<file path="config.mk">
export PLATFORM = ihp-sg13g2
export DESIGN_NAME = arb4way16
export DESIGN_NICKNAME = d
export VERILOG_FILES = /design/src/rtl/arb4way16_pkg.sv /design/src/rtl/mux4way16.sv /design/src/rtl/arb4way16.sv
export SDC_FILE = /design/constraint.sdc
export NUM_CORES = 1
export LEC_CHECK = 0
export BUFFER_PORTS_ARGS = -buffer_cell sg13g2_buf_2
export CORE_MARGIN = 30
export CORE_UTILIZATION = 49
export DETAILED_ROUTE_END_ITERATION = 16
export PLACE_DENSITY_LB_ADDON = 0.25
export SYNTH_ARGS = -nofsm -noshare
export SYNTH_HDL_FRONTEND = slang
export SYNTH_SLANG_ARGS = --single-unit
</file>
<file path="constraint.sdc">
create_clock -name clk -period 1.83 [get_ports clk]
set_input_delay 0.549 -clock clk [delete_from_list [all_inputs] [get_ports clk]]
set_output_delay 0.549 -clock clk [all_outputs]
set_load 0.05 [all_outputs]
</file>
<file path="src/rtl/arb4way16_pkg.sv">
// Shared definitions for the Hack bus controllers: FSM state encoding and
// requester indices used by the arbiter and its data mux.
package arb4way16_pkg;

  typedef enum logic {
    ST_IDLE = 1'b0,
    ST_BUSY = 1'b1
  } state_t;

  localparam logic [1:0] REQ_A = 2'd0;
  localparam logic [1:0] REQ_B = 2'd1;
  localparam logic [1:0] REQ_C = 2'd2;
  localparam logic [1:0] REQ_D = 2'd3;

endpackage

</file>
<file path="src/rtl/mux4way16.sv">
// 4:1 mux of 16-bit words; the arbiter drives sel with the granted requester.
module mux4way16
  import arb4way16_pkg::*;
(
  input  logic [15:0] a,
  input  logic [15:0] b,
  input  logic [15:0] c,
  input  logic [15:0] d,
  input  logic [1:0]  sel,
  output logic [15:0] out
);

  always_comb begin
    out = a;
    case (sel)
      REQ_A:   out = a;
      REQ_B:   out = b;
      REQ_C:   out = c;
      REQ_D:   out = d;
      default: out = a;
    endcase
  end

endmodule

</file>
<file path="src/rtl/arb4way16.sv">
// Round-robin arbiter sharing one 16-bit sink among four requesters, with
// bounded locked bursts and a mandatory idle cycle between grants.
module arb4way16
  import arb4way16_pkg::*;
#(
  parameter int MAX_BEATS = 8,
  parameter int CNT_W     = 8
) (
  input  logic        clk,
  input  logic        rst_n,
  input  logic [3:0]  req,
  input  logic [3:0]  lock,
  input  logic [15:0] data_a,
  input  logic [15:0] data_b,
  input  logic [15:0] data_c,
  input  logic [15:0] data_d,
  output logic [3:0]  gnt,
  output logic [1:0]  sel,
  output logic [15:0] out_data,
  output logic        out_valid,
  input  logic        out_ready,
  output logic        busy
);

  state_t           state;
  logic [1:0]       last;
  logic [CNT_W-1:0] beat_cnt;
  logic [1:0]       winner;
  logic             beat;
  logic             rel_now;

  // First requester set when scanning last+1, last+2, last+3, last.
  function automatic logic [1:0] rr_pick(input logic [3:0] r, input logic [1:0] prev);
    logic [1:0] idx;
    logic [1:0] win;
    logic       found;
    win   = prev;
    found = 1'b0;
    for (int i = 1; i <= 4; i++) begin
      idx = prev + 2'(i);
      if (!found && r[idx]) begin
        win   = idx;
        found = 1'b1;
      end
    end
    return win;
  endfunction

  assign winner    = rr_pick(req, last);
  assign busy      = (state == ST_BUSY);
  assign out_valid = busy && req[sel];
  assign beat      = out_valid && out_ready;

  // An abandoned grant releases without a beat; otherwise release on the
  // final beat of a burst or on any unlocked beat.
  assign rel_now = busy && (!req[sel] ||
                   (beat && (!lock[sel] || beat_cnt == CNT_W'(MAX_BEATS - 1))));

  always_ff @(posedge clk or negedge rst_n) begin
    if (!rst_n) begin
      state    <= ST_IDLE;
      gnt      <= 4'b0000;
      sel      <= REQ_A;
      last     <= REQ_D;
      beat_cnt <= '0;
    end else begin
      case (state)
        ST_IDLE: begin
          if (|req) begin
            gnt      <= 4'b0001 << winner;
            sel      <= winner;
            beat_cnt <= '0;
            state    <= ST_BUSY;
          end else begin
            gnt <= 4'b0000;
          end
        end
        ST_BUSY: begin
          if (rel_now) begin
            last     <= sel;
            gnt      <= 4'b0000;
            beat_cnt <= '0;
            state    <= ST_IDLE;
          end else if (beat) begin
            beat_cnt <= beat_cnt + 1'b1;
          end
        end
        default: state <= ST_IDLE;
      endcase
    end
  end

  mux4way16 u_mux (
    .a   (data_a),
    .b   (data_b),
    .c   (data_c),
    .d   (data_d),
    .sel (sel),
    .out (out_data)
  );

endmodule

</file>
Yosys cells after proc, flatten, opt, wreduce, memory -nomap -nowiden

Cells that the tools add are included.

$mul: 0
Reductions and logical operators: 19
Shift-type cells: 1
Add/subtract/negate cells: 4
Multiplexer cells: 30
Div/mod/pow operators: 0
Bitwise operators: 1
Equality and inequality tests: 7
Order comparisons: 5

Operator list:

| cell                                               | number |
|---|---|
| one-hot mux 16 bit (4 select lines)                | 1 |
| two-way mux 8 bit                                  | 3 |
| one-hot mux 8 bit (2 select lines)                 | 1 |
| < comparator 2 x 3 -> 1 bit, second input constant | 5 |
| binary-select mux 1 bit (select 2 bit)             | 6 |
| two-way mux 1 bit                                  | 11 |
| adder 8 x 1 -> 8 bit, second input constant        | 1 |
| == test 8 x 3 -> 1 bit, second input constant      | 1 |
| two-way mux 2 bit                                  | 4 |
| two-way mux 4 bit                                  | 2 |
| one-hot mux 4 bit (2 select lines)                 | 1 |
| logical AND 1 bit                                  | 7 |
| AND reduction 2 bit                                | 3 |
| zero test 1 bit                                    | 5 |
| adder 2 bit, second input constant                 | 2 |
| == test 2 bit, second input constant               | 2 |
| OR reduction 4 bit                                 | 1 |
| left shift 1 x 2 -> 4 bit, first input constant    | 1 |
| != test 3 x 1 -> 1 bit, second input constant      | 1 |
| adder 2 x 1 -> 2 bit, second input constant        | 1 |
| == test 2 x 1 -> 1 bit, second input constant      | 1 |
| zero test 2 bit                                    | 1 |
| logical OR 1 bit                                   | 2 |
| != test 2 x 1 -> 1 bit, second input constant      | 1 |
| 3 further kinds                                    | 3 |

Logic and storage cells: 72
ROM bits: 0
Bits in writable memories: 0
Latch bits: 0
Memories: 0
Input port bits: 75
Flip-flop bits (word level): 17

Longest topological paths before layout

Gate-level depths: netlist of run 1.

Word-level depth: 16
Mapped depth: 7
Depth with buffers taken out: 5

By module

Synthesis of run 1 repeated with hierarchy kept, for this count alone.

Cells, all modules: 129
Area total of the unflattened synthesis: 2527.4 µm²

By module, submodules not included:

| module    | instances | seq. area each (µm²) | cells an instance | area each (µm²) |
|---|---|---|---|---|
| arb4way16 | 1         | 832.8                | 109               | 1798.0 |
| mux4way16 | 1         | 0.0                  | 20                | 729.4 |

Least setup slack after synthesis of run 1

No wires, ideal clock.

Path type: reg2out
Start: register sel[1]
End: output port out_data[10]
Setup slack: 136 ps
Buffers on the path: 2
Arrival: 1145 ps
Data required time: 1281 ps
Cell stages (with the launch flop): 4
Cell sequence: dfrbpq_1 buf_16 buf_2 mux4_1

Cells in the longest elaborated chain, start to end: 2
Elaborated cells between the ends (all ways): 5
Those cells by class: eq/ne: 3; mux: 1; reduce/logical: 1

RTL lines:

| element                               | line            | RTL |
|---|---|---|
| start: declaration                    | arb4way16.sv:18 | `output logic [1:0] sel,` |
| start signal: assignment              | arb4way16.sv:71 | `sel <= winner;` |
| == test 2 bit (tied with other cells) | mux4way16.sv:15 | `case (sel)` |
| one-hot mux 16 bit (4 select lines) * | mux4way16.sv:15 |  |
| end: declaration                      | arb4way16.sv:19 | `output logic [15:0] out_data,` |

Mark *: on every way between the ends. The rest lies on a longest branch, timed or not.

Final worst setup path of run 1

Start: register sel[1]
End: output port out_data[4]

Same word-level chain as after synthesis.

==> results of run 1 <==
## metrics by stage
stage               utilization (%)  setup WS, ps
floorplan                         -         135.7
global placement              69.71         147.1
detailed placement            69.71         124.2
CTS                           71.55         91.22
global route                  71.55         42.92
finish                        71.55         105.0
## metal layers
metal	up-vias	global-route usage (%)
Metal1	764	-
Metal2	678	12.29
Metal3	31	13.71
Metal4	0	0
Metal5	-	0
## cell usage in the layout, fill, tap and decap left out, drive strengths merged, types with 5 or more instances in the layout
cell	Yosys	final
mux4	16	16
inv	5	8
buf	6	116
mux2	7	7
nor3	6	6
dfrbpq	17	17
nand2b	6	6
and2	5	5
o21ai	17	17
nand2	10	10
a22oi	7	7
## where the power goes
part | switching, mW | internal, mW
clock network | 0.0869 | 0.105
registers | 0.0889 | 0.654
logic | 0.880 | 0.665
total | 1.06 | 1.42
## how the worst max path moves through the flow
stage,start,end,depth (start not counted)
after floorplan,sel[1],out_data[10],3
after global placement,req[1],out_valid,5
after detailed placement,req[1],out_valid,5
after CTS,sel[1],out_data[4],3
after global routing,sel[1],out_data[4],3
final,sel[1],out_data[4],3
## cell families (layout without fill, tap and decap cells)
group	Yosys count	count (layout)
AO/OA/AOI/OAI	28	28
buffers and inverters	11	124
flip-flops	17	17
multiplexers	23	23
AND/OR/NAND/NOR	53	53
## cell type report
type	instances	area, µm²	share of cell area [%]
multi-input cells	104	1522	44.02
clock buffers	5	72.58	2.099
repair buffers	111	987.0	28.54
clock inverters	3	16.33	0.4722
inverters	5	27.22	0.7870
flip-flops and latches	17	832.8	24.08
## registers in the layout, indices dropped and copies added (netlist names)
register	flops
last	2
sel	2
gnt	4
beat_cnt	8
busy	1
## worst max-delay path: cells and delay by family, from the launching register on
family                 cells  cell delay [ps]
buffers and inverters      2              410
DFF                        1              300
muxes                      1              280
==> results.cfg, run 1 <==
[run_status]
status = finished, final reports clean

[floorplan]
core-area_um2 = 4834
nWellTaps = 0
num_rows = 18
initial_core_util_pct = 51.54
io_pins = 99
die_area_um2 = 17240
die_y_um = 131.3
die_x_um = 131.3

[timing]
fin_crit_sh_pct = 94.26
hold_viol_final = 0
period_minus_slack_ps = 1725
max_freq_ghz = 0.5797
worst_pin_slew_ps = 294.3
report.final.slew_viol_count = 0
finClkSkew_ps = 4.807
slew_headroom_pct = 88.26
fin_tns_setup_ps = 0
whs_ps = 281.5
rsz0062_at_grt = false
setup_viol = 0
drv_fanout = 0

[clock_tree]
cts_buffers = 5
cts_max_level = 2
cts_buffer_depth = 2
clk_latency_ps = 190
holdBufCountCts = 0
cts-root-buf = buf_4
cts_setup_buffers = 0
path_clk_slew_ps = 40
cts_resized = 0
tritoncts = built
clock-sinks = 17

[critical_path]
crit_top_cell = buf_2
crit_chain = buf_2 > mux4_1 > buf_2
critical_path.max_stage_delay_ps = 300
critPathKind = reg -> out
worstReg2RegEnd = beat_cnt[6]
critPathLaunchType = flop
slowest_stage = dfrbpq_1
required_ps = 1280
critPathMaxFanout = 8
worst_r2r_path_depth = 6
r2r_setup_slack_ps = 450
cp.arrival_ps = 1180
r2r_start = sel[1]
worst_setup_path_end_kind = output port

[grt]
grt_pass1_vias = 1577
grtUsageTotal_pct = 6.567
grt_pass1_wl_um = 12100
grt_max_degree = 9
grt_overflow = 0
antenna_found_initial = 0

[drt]
drt-metal2-wl_um = 3274
vias = 1473
drt_pass1_iterations = 4
routed_via_density = 6.012
remaining_drc_errors = 0
top_layer = Metal4
metal4_length_um = 146
routed-wl-metal3_um = 5078
ant_nets = 0
finalWirelength_um = 8499
dr.first_iter.drc_count = 181
wire_per_inst_um = 34.69

[place]
placedCellCount = 237
gp_congestion = 0.6603
placedInstanceArea_um2 = 3369
place_hpwl_um = 7469
placement.io_buffers = 98

[synthesis]
netlist_top_cells_area = dfrbpq_1 (33%), mux4_1 (24%), o21ai_1 (6.2%)
postSynthCellCount = 132
synth_commonest_cells = dfrbpq_1 (17), o21ai_1 (17), mux4_1 (16)
synthesis.area_um2 = 2491
post_synth_num_cell_types = 30
syn_avg_cell_area_um2 = 18.87
synth_xor_area_share_pct = 0
syn_nets = 207
synth_compound_area_share_pct = 10.70
yosys.area_share.simple_pct = 20.69
synthMuxAreaShare_pct = 29.72
synth.top_cell.area_share_pct = 33.43
synth-seq-area-share_pct = 33.43
yosysTopAreaCell = dfrbpq_1
synth-seq-cells = 17
ys.flop_type = dfrbpq_1
synth_warnings = 1
synth_comb_area_leader = multiplexers

[worst_hold_path]
hold_depth = 2
hold_class = reg -> reg
hold_start = gnt[2]
hold_end = gnt[2]

[final_layout]
layout-drive-gt1-share_pct = 45.31
antenna_cells = 0
fillers = 215
stdcell_count = 245
fin_nets = 319
design_area_um2 = 3458
area_growth_pct = 38.82

[power_and_ir_drop]
p_total_mw = 2.480
peakVddDrop_mv = 6.429
power.leakage_nw = 114.2
power_density_nw_per_um2 = 717.2

[run]
cap_violations = 0
Power figures use the tool's default switching activity.
==> run 2: changes to the inputs <==
BUFFER_PORTS_ARGS = not set   (was -buffer_cell sg13g2_buf_2)
DONT_BUFFER_PORTS = 1   (was not set)
==> run 2 against run 1 <==
Clock skew is 1.5 ps higher. Critical path depth fell by 1. Critical path type unchanged. Combinational power about the same. Largest cell class unchanged.
==> results.cfg, run 2 (synthesis results as in run 1) <==
[timing]
fin_tns_setup_ps = 0
whs_ps = 333.4
finalWorstSetupSlack_ps = 100.6
hold_viol_final = 0
period_minus_slack_ps = 1729
drv_fanout = 0
finClkSkew_ps = 6.342
slew_headroom_pct = 82.39
report.final.slew_viol_count = 0
worst_pin_slew_ps = 441.5
setup_viol = 0
fin_crit_sh_pct = 94.50
max_freq_ghz = 0.5782
rsz0062_at_grt = false

[grt]
grt_overflow = 0
grtUsageTotal_pct = 5.696
antenna_found_initial = 0
grt_pass1_vias = 1201
grt_max_degree = 18
grt_pass1_wl_um = 10200

[run]
cap_violations = 0

[power_and_ir_drop]
swShare_pct = 40.14
p_comb_share_pct = 60.9
peakVddDrop_mv = 6.102
p_clk_share_pct = 7.6
power_density_nw_per_um2 = 899.7
p_int_mw = 1.554
seqPwrFrac_pct = 31.5
p_sw_mw = 1.043
power.leakage_nw = 144.8

[clock_tree]
path_clk_slew_ps = 40
cts_max_level = 2
cts_buffers = 5
clock-sinks = 17
tritoncts = built
clk_latency_ps = 190
cts_setup_buffers = 0
cts-root-buf = buf_4
holdBufCountCts = 0
cts_resized = 0
cts_buffer_depth = 2

[final_layout]
fin_nets = 232
reg.largest.list = beat_cnt: 8 flops, gnt: 4 flops
top_register = beat_cnt
antenna_cells = 0
largest_reg_flops = 8
final_cell_mix = o21ai_1 (17), dfrbpq_1 (17), mux4_1 (16), buf_8 (14), nand2_1 (9)
area_growth_pct = 15.88
layout-drive-gt1-share_pct = 18.35

[critical_path]
critPathKind = reg -> out
slowest_stage = mux4_1
crit_chain = buf_2 > mux4_1
worst_setup_path_end_kind = output port
critPathLaunchType = flop
critical_path.max_stage_delay_ps = 420
critPathMaxFanout = 8
cp.arrival_ps = 1180
required_ps = 1280

[drt]
wire_per_inst_um = 46.65
finalWirelength_um = 7371
dr.first_iter.drc_count = 80
routed_via_density = 7.152
vias = 1130
ant_nets = 0
remaining_drc_errors = 0
metal4_length_um = 140
drt-metal2-wl_um = 2854
drt_pass1_iterations = 4
routed-wl-metal3_um = 4376

[floorplan]
initial_core_util_pct = 51.54
io_pins = 99
nWellTaps = 0
die_y_um = 131.3
die_area_um2 = 17240
num_rows = 18
core-area_um2 = 4834
die_x_um = 131.3

[place]
gp_congestion = 0.6741
placement.io_buffers = 0
detailedPlace.worstSlack_ps = 214.4
place_hpwl_um = 6562

[run_status]
status = finished, final reports clean

[worst_hold_path]
hold_class = reg -> reg
[run 2: cell count changes in the layout (fill, tap and decap cells not counted), sizes merged]
cell,change
buf,-87
[run 2: final timing paths]
check	start	cells past startpoint	slack, ps	to
setup reg to reg	sel[1]	6	370	beat_cnt[7]
max in group asynchronous	rst_n	0	1350	gnt[2]
hold / removal	beat_cnt[6]	2	330	beat_cnt[6]
min in group asynchronous	rst_n	0	450	beat_cnt[5]
hold reg to reg	beat_cnt[6]	2	330	beat_cnt[6]
setup / recovery	sel[1]	2	100	out_data[1]
[run 2: worst max-delay path, delay by kind of cell (launching register included)]
family                 cells  cell delay, ps
multiplexers               1             420
flip-flops                 1             310
buffers and inverters      1             250
[run 2: layer usage]
layer	track usage [%]	part of all wire, %	up-vias
Metal1	-	-	587
Metal3	11.74	59	31
Metal2	10.86	39	512
Metal4	0	1.9	0
Metal5	0	0	-
[run 2: per-stage QoR]
| step | util, % | instances | instance area, µm² | power [mW] |
|---|---|---|---|---|
| 2_1_floorplan | - | 132 | 2491 | 1.932 |
| 3_3_place_gp | 57.88 | 150 | 2798 | 2.392 |
| 3_5_place_dp | 57.88 | 150 | 2798 | 2.416 |
| 4_1_cts | 59.72 | 158 | 2887 | 2.617 |
| 5_1_grt | 59.72 | 158 | 2887 | 2.701 |
| 6_report | 59.72 | 158 | 2887 | 2.597 |
[run 2: power by group through the flow]
stage | logic [mW] | clock network, mW | registers [mW]
after floorplan | 1.09 | 0 | 0.843
after global placement | 1.57 | 0 | 0.821
after detailed placement | 1.59 | 0 | 0.828
after CTS | 1.59 | 0.203 | 0.821
after global routing | 1.65 | 0.218 | 0.836
final | 1.58 | 0.198 | 0.818
[run 2: layout make-up]
cell class / count / area, µm²
clock buffers: 5 / 72.58
clock inverters: 3 / 16.33
fillers: 240 / 1947
inverters: 5 / 27.22
multi-input cells: 104 / 1522
flip-flops and latches: 17 / 832.8
repair buffers: 24 / 415.5
==> run 3: changes to the inputs <==
CTS_BUF_LIST = sg13g2_buf_2   (was not set)
==> run 3 against run 2 <==
Wire length about the same. Die area unchanged. Count of clock-buffer cells in the layout unchanged. Fmax down 0.63%. Sequential share of layout area up 0.27 points. Largest cell class unchanged. Largest power group unchanged.
==> results.cfg, run 3 (synthesis results as in run 1) <==
[grt]
grtUsagemetal3_pct = 11.72
grtUsagemetal2_pct = 10.75
grt_max_degree = 18
grt_pass1_wl_um = 10220
busiest_layer = Metal3
grtUsageTotal_pct = 5.668
antenna_found_initial = 0
grt_pass1_vias = 1196
grt_overflow = 0
gr-usage-metal4_pct = 0

[timing]
period_minus_slack_ps = 1740
finClkSkew_ps = 12.44
max_freq_ghz = 0.5746
hold_viol_final = 0
fin_tns_setup_ps = 0
worst_pin_slew_ps = 434.8
drv_fanout = 0
report.final.slew_viol_count = 0
slew_headroom_pct = 82.66
setup_viol = 0
rsz0062_at_grt = false
fin_crit_sh_pct = 95.10

[drt]
vias = 1140
drt_pass1_iterations = 4
routed_via_density = 7.215
ant_nets = 0
remaining_drc_errors = 0
finalWirelength_um = 7377
dr.first_iter.drc_count = 95
wire_per_inst_um = 46.69

[worst_hold_path]
hold_start = beat_cnt[6]
hold_class = reg -> reg
hold_depth = 2
hold_end = beat_cnt[6]

[power_and_ir_drop]
swShare_pct = 40.84
power.leakage_nw = 145.6
p_clk_share_pct = 5.7
p_comb_share_pct = 62.2
seqPwrFrac_pct = 32.0
peakVddDrop_mv = 5.851
p_total_mw = 2.546
power_density_nw_per_um2 = 890.3
p_sw_mw = 1.040
p_int_mw = 1.506

[clock_tree]
cts_setup_buffers = 0
path_clk_slew_ps = 60
tritoncts = built
clk_latency_ps = 190
clock-sinks = 17
cts_buffers = 5
cts_max_level = 2
cts-root-buf = buf_2
holdBufCountCts = 0
cts_buffer_depth = 2
cts_resized = 0

[final_layout]
fin_nets = 232
final_cell_mix = o21ai_1 (17), dfrbpq_1 (17), mux4_1 (16), buf_8 (14), nand2_1 (9)
antenna_cells = 0
fillers = 242
regArea_um2 = 832.8
reg.largest.list = beat_cnt: 8 flops, gnt: 4 flops
multiInputGateArea_um2 = 1522
layout-drive-gt1-share_pct = 18.35
top_register = beat_cnt
area_growth_pct = 14.78
largest_reg_flops = 8

[floorplan]
die_x_um = 131.3
nWellTaps = 0
io_pins = 99
die_area_um2 = 17240
core-area_um2 = 4834
die_y_um = 131.3
num_rows = 18
initial_core_util_pct = 51.54

[place]
place_hpwl_um = 6562
placement.io_buffers = 0
gp_congestion = 0.6741

[critical_path]
worstReg2RegEnd = beat_cnt[7]
critical_path.max_stage_delay_ps = 430
worst_r2r_path_depth = 6
critPathLaunchType = flop
worst_setup_path_end_kind = output port
required_ps = 1280
crit_chain = buf_2 > mux4_1
cp.arrival_ps = 1190
critPathKind = reg -> out
r2r_start = sel[1]
slowest_stage = mux4_1
r2r_setup_slack_ps = 360
critPathMaxFanout = 8

[run_status]
status = finished, final reports clean

[run]
cap_violations = 0
## run 3: critical path: cells and delay by family, from the launching register on
family | cells | cell delay, ps
muxes | 1 | 430
DFF | 1 | 320
buffers and inverters | 1 | 260
## run 3: cell type report
type	instances	share of cell area [%]
clock inverters	3	0.5711
clock buffers	5	1.586
repair buffers	24	14.53
inverters	5	0.9518
flip-flops and latches	17	29.12
multi-input cells	104	53.24
## run 3: stage by stage
step                      setup slack [ps]  instances  utilization, %  hold WS, ps  cell area [µm²]
final                                89.65        158           59.16        344.8             2859
after floorplan                      135.7        132               -        299.2             2491
after global routing                 26.80        158           59.16        370.5             2859
after global placement               260.4        150           57.88        321.1             2798
after detailed placement             214.4        150           57.88        324.8             2798
after CTS                            79.51        158           59.16        346.5             2859
## run 3: power by group through the flow
stage          clock network [mW]  registers (mW)  logic, mW
2_1_floorplan                   0           0.843       1.09
3_3_place_gp                    0           0.821       1.57
3_5_place_dp                    0           0.828       1.59
4_1_cts                     0.149           0.820       1.59
5_1_grt                     0.163           0.834       1.65
6_report                    0.146           0.816       1.58
## run 3: worst max path at each step
stage | endpoint | startpoint | slack (ps) | cells after the start
3_5_place_dp | beat_cnt[7] | req[1] | 210 | 6
4_1_cts | out_data[1] | sel[1] | 80 | 2
2_1_floorplan | out_data[10] | sel[1] | 140 | 3
5_1_grt | out_data[1] | sel[1] | 30 | 2
3_3_place_gp | out_valid | req[2] | 260 | 4
6_report | out_data[1] | sel[1] | 90 | 2
## run 3: routing by layer
layer | routed length, µm | share of wire, %
Metal4 | 146 | 2.0
Metal2 | 2855 | 39
Metal3 | 4375 | 59
Metal5 | 0 | 0
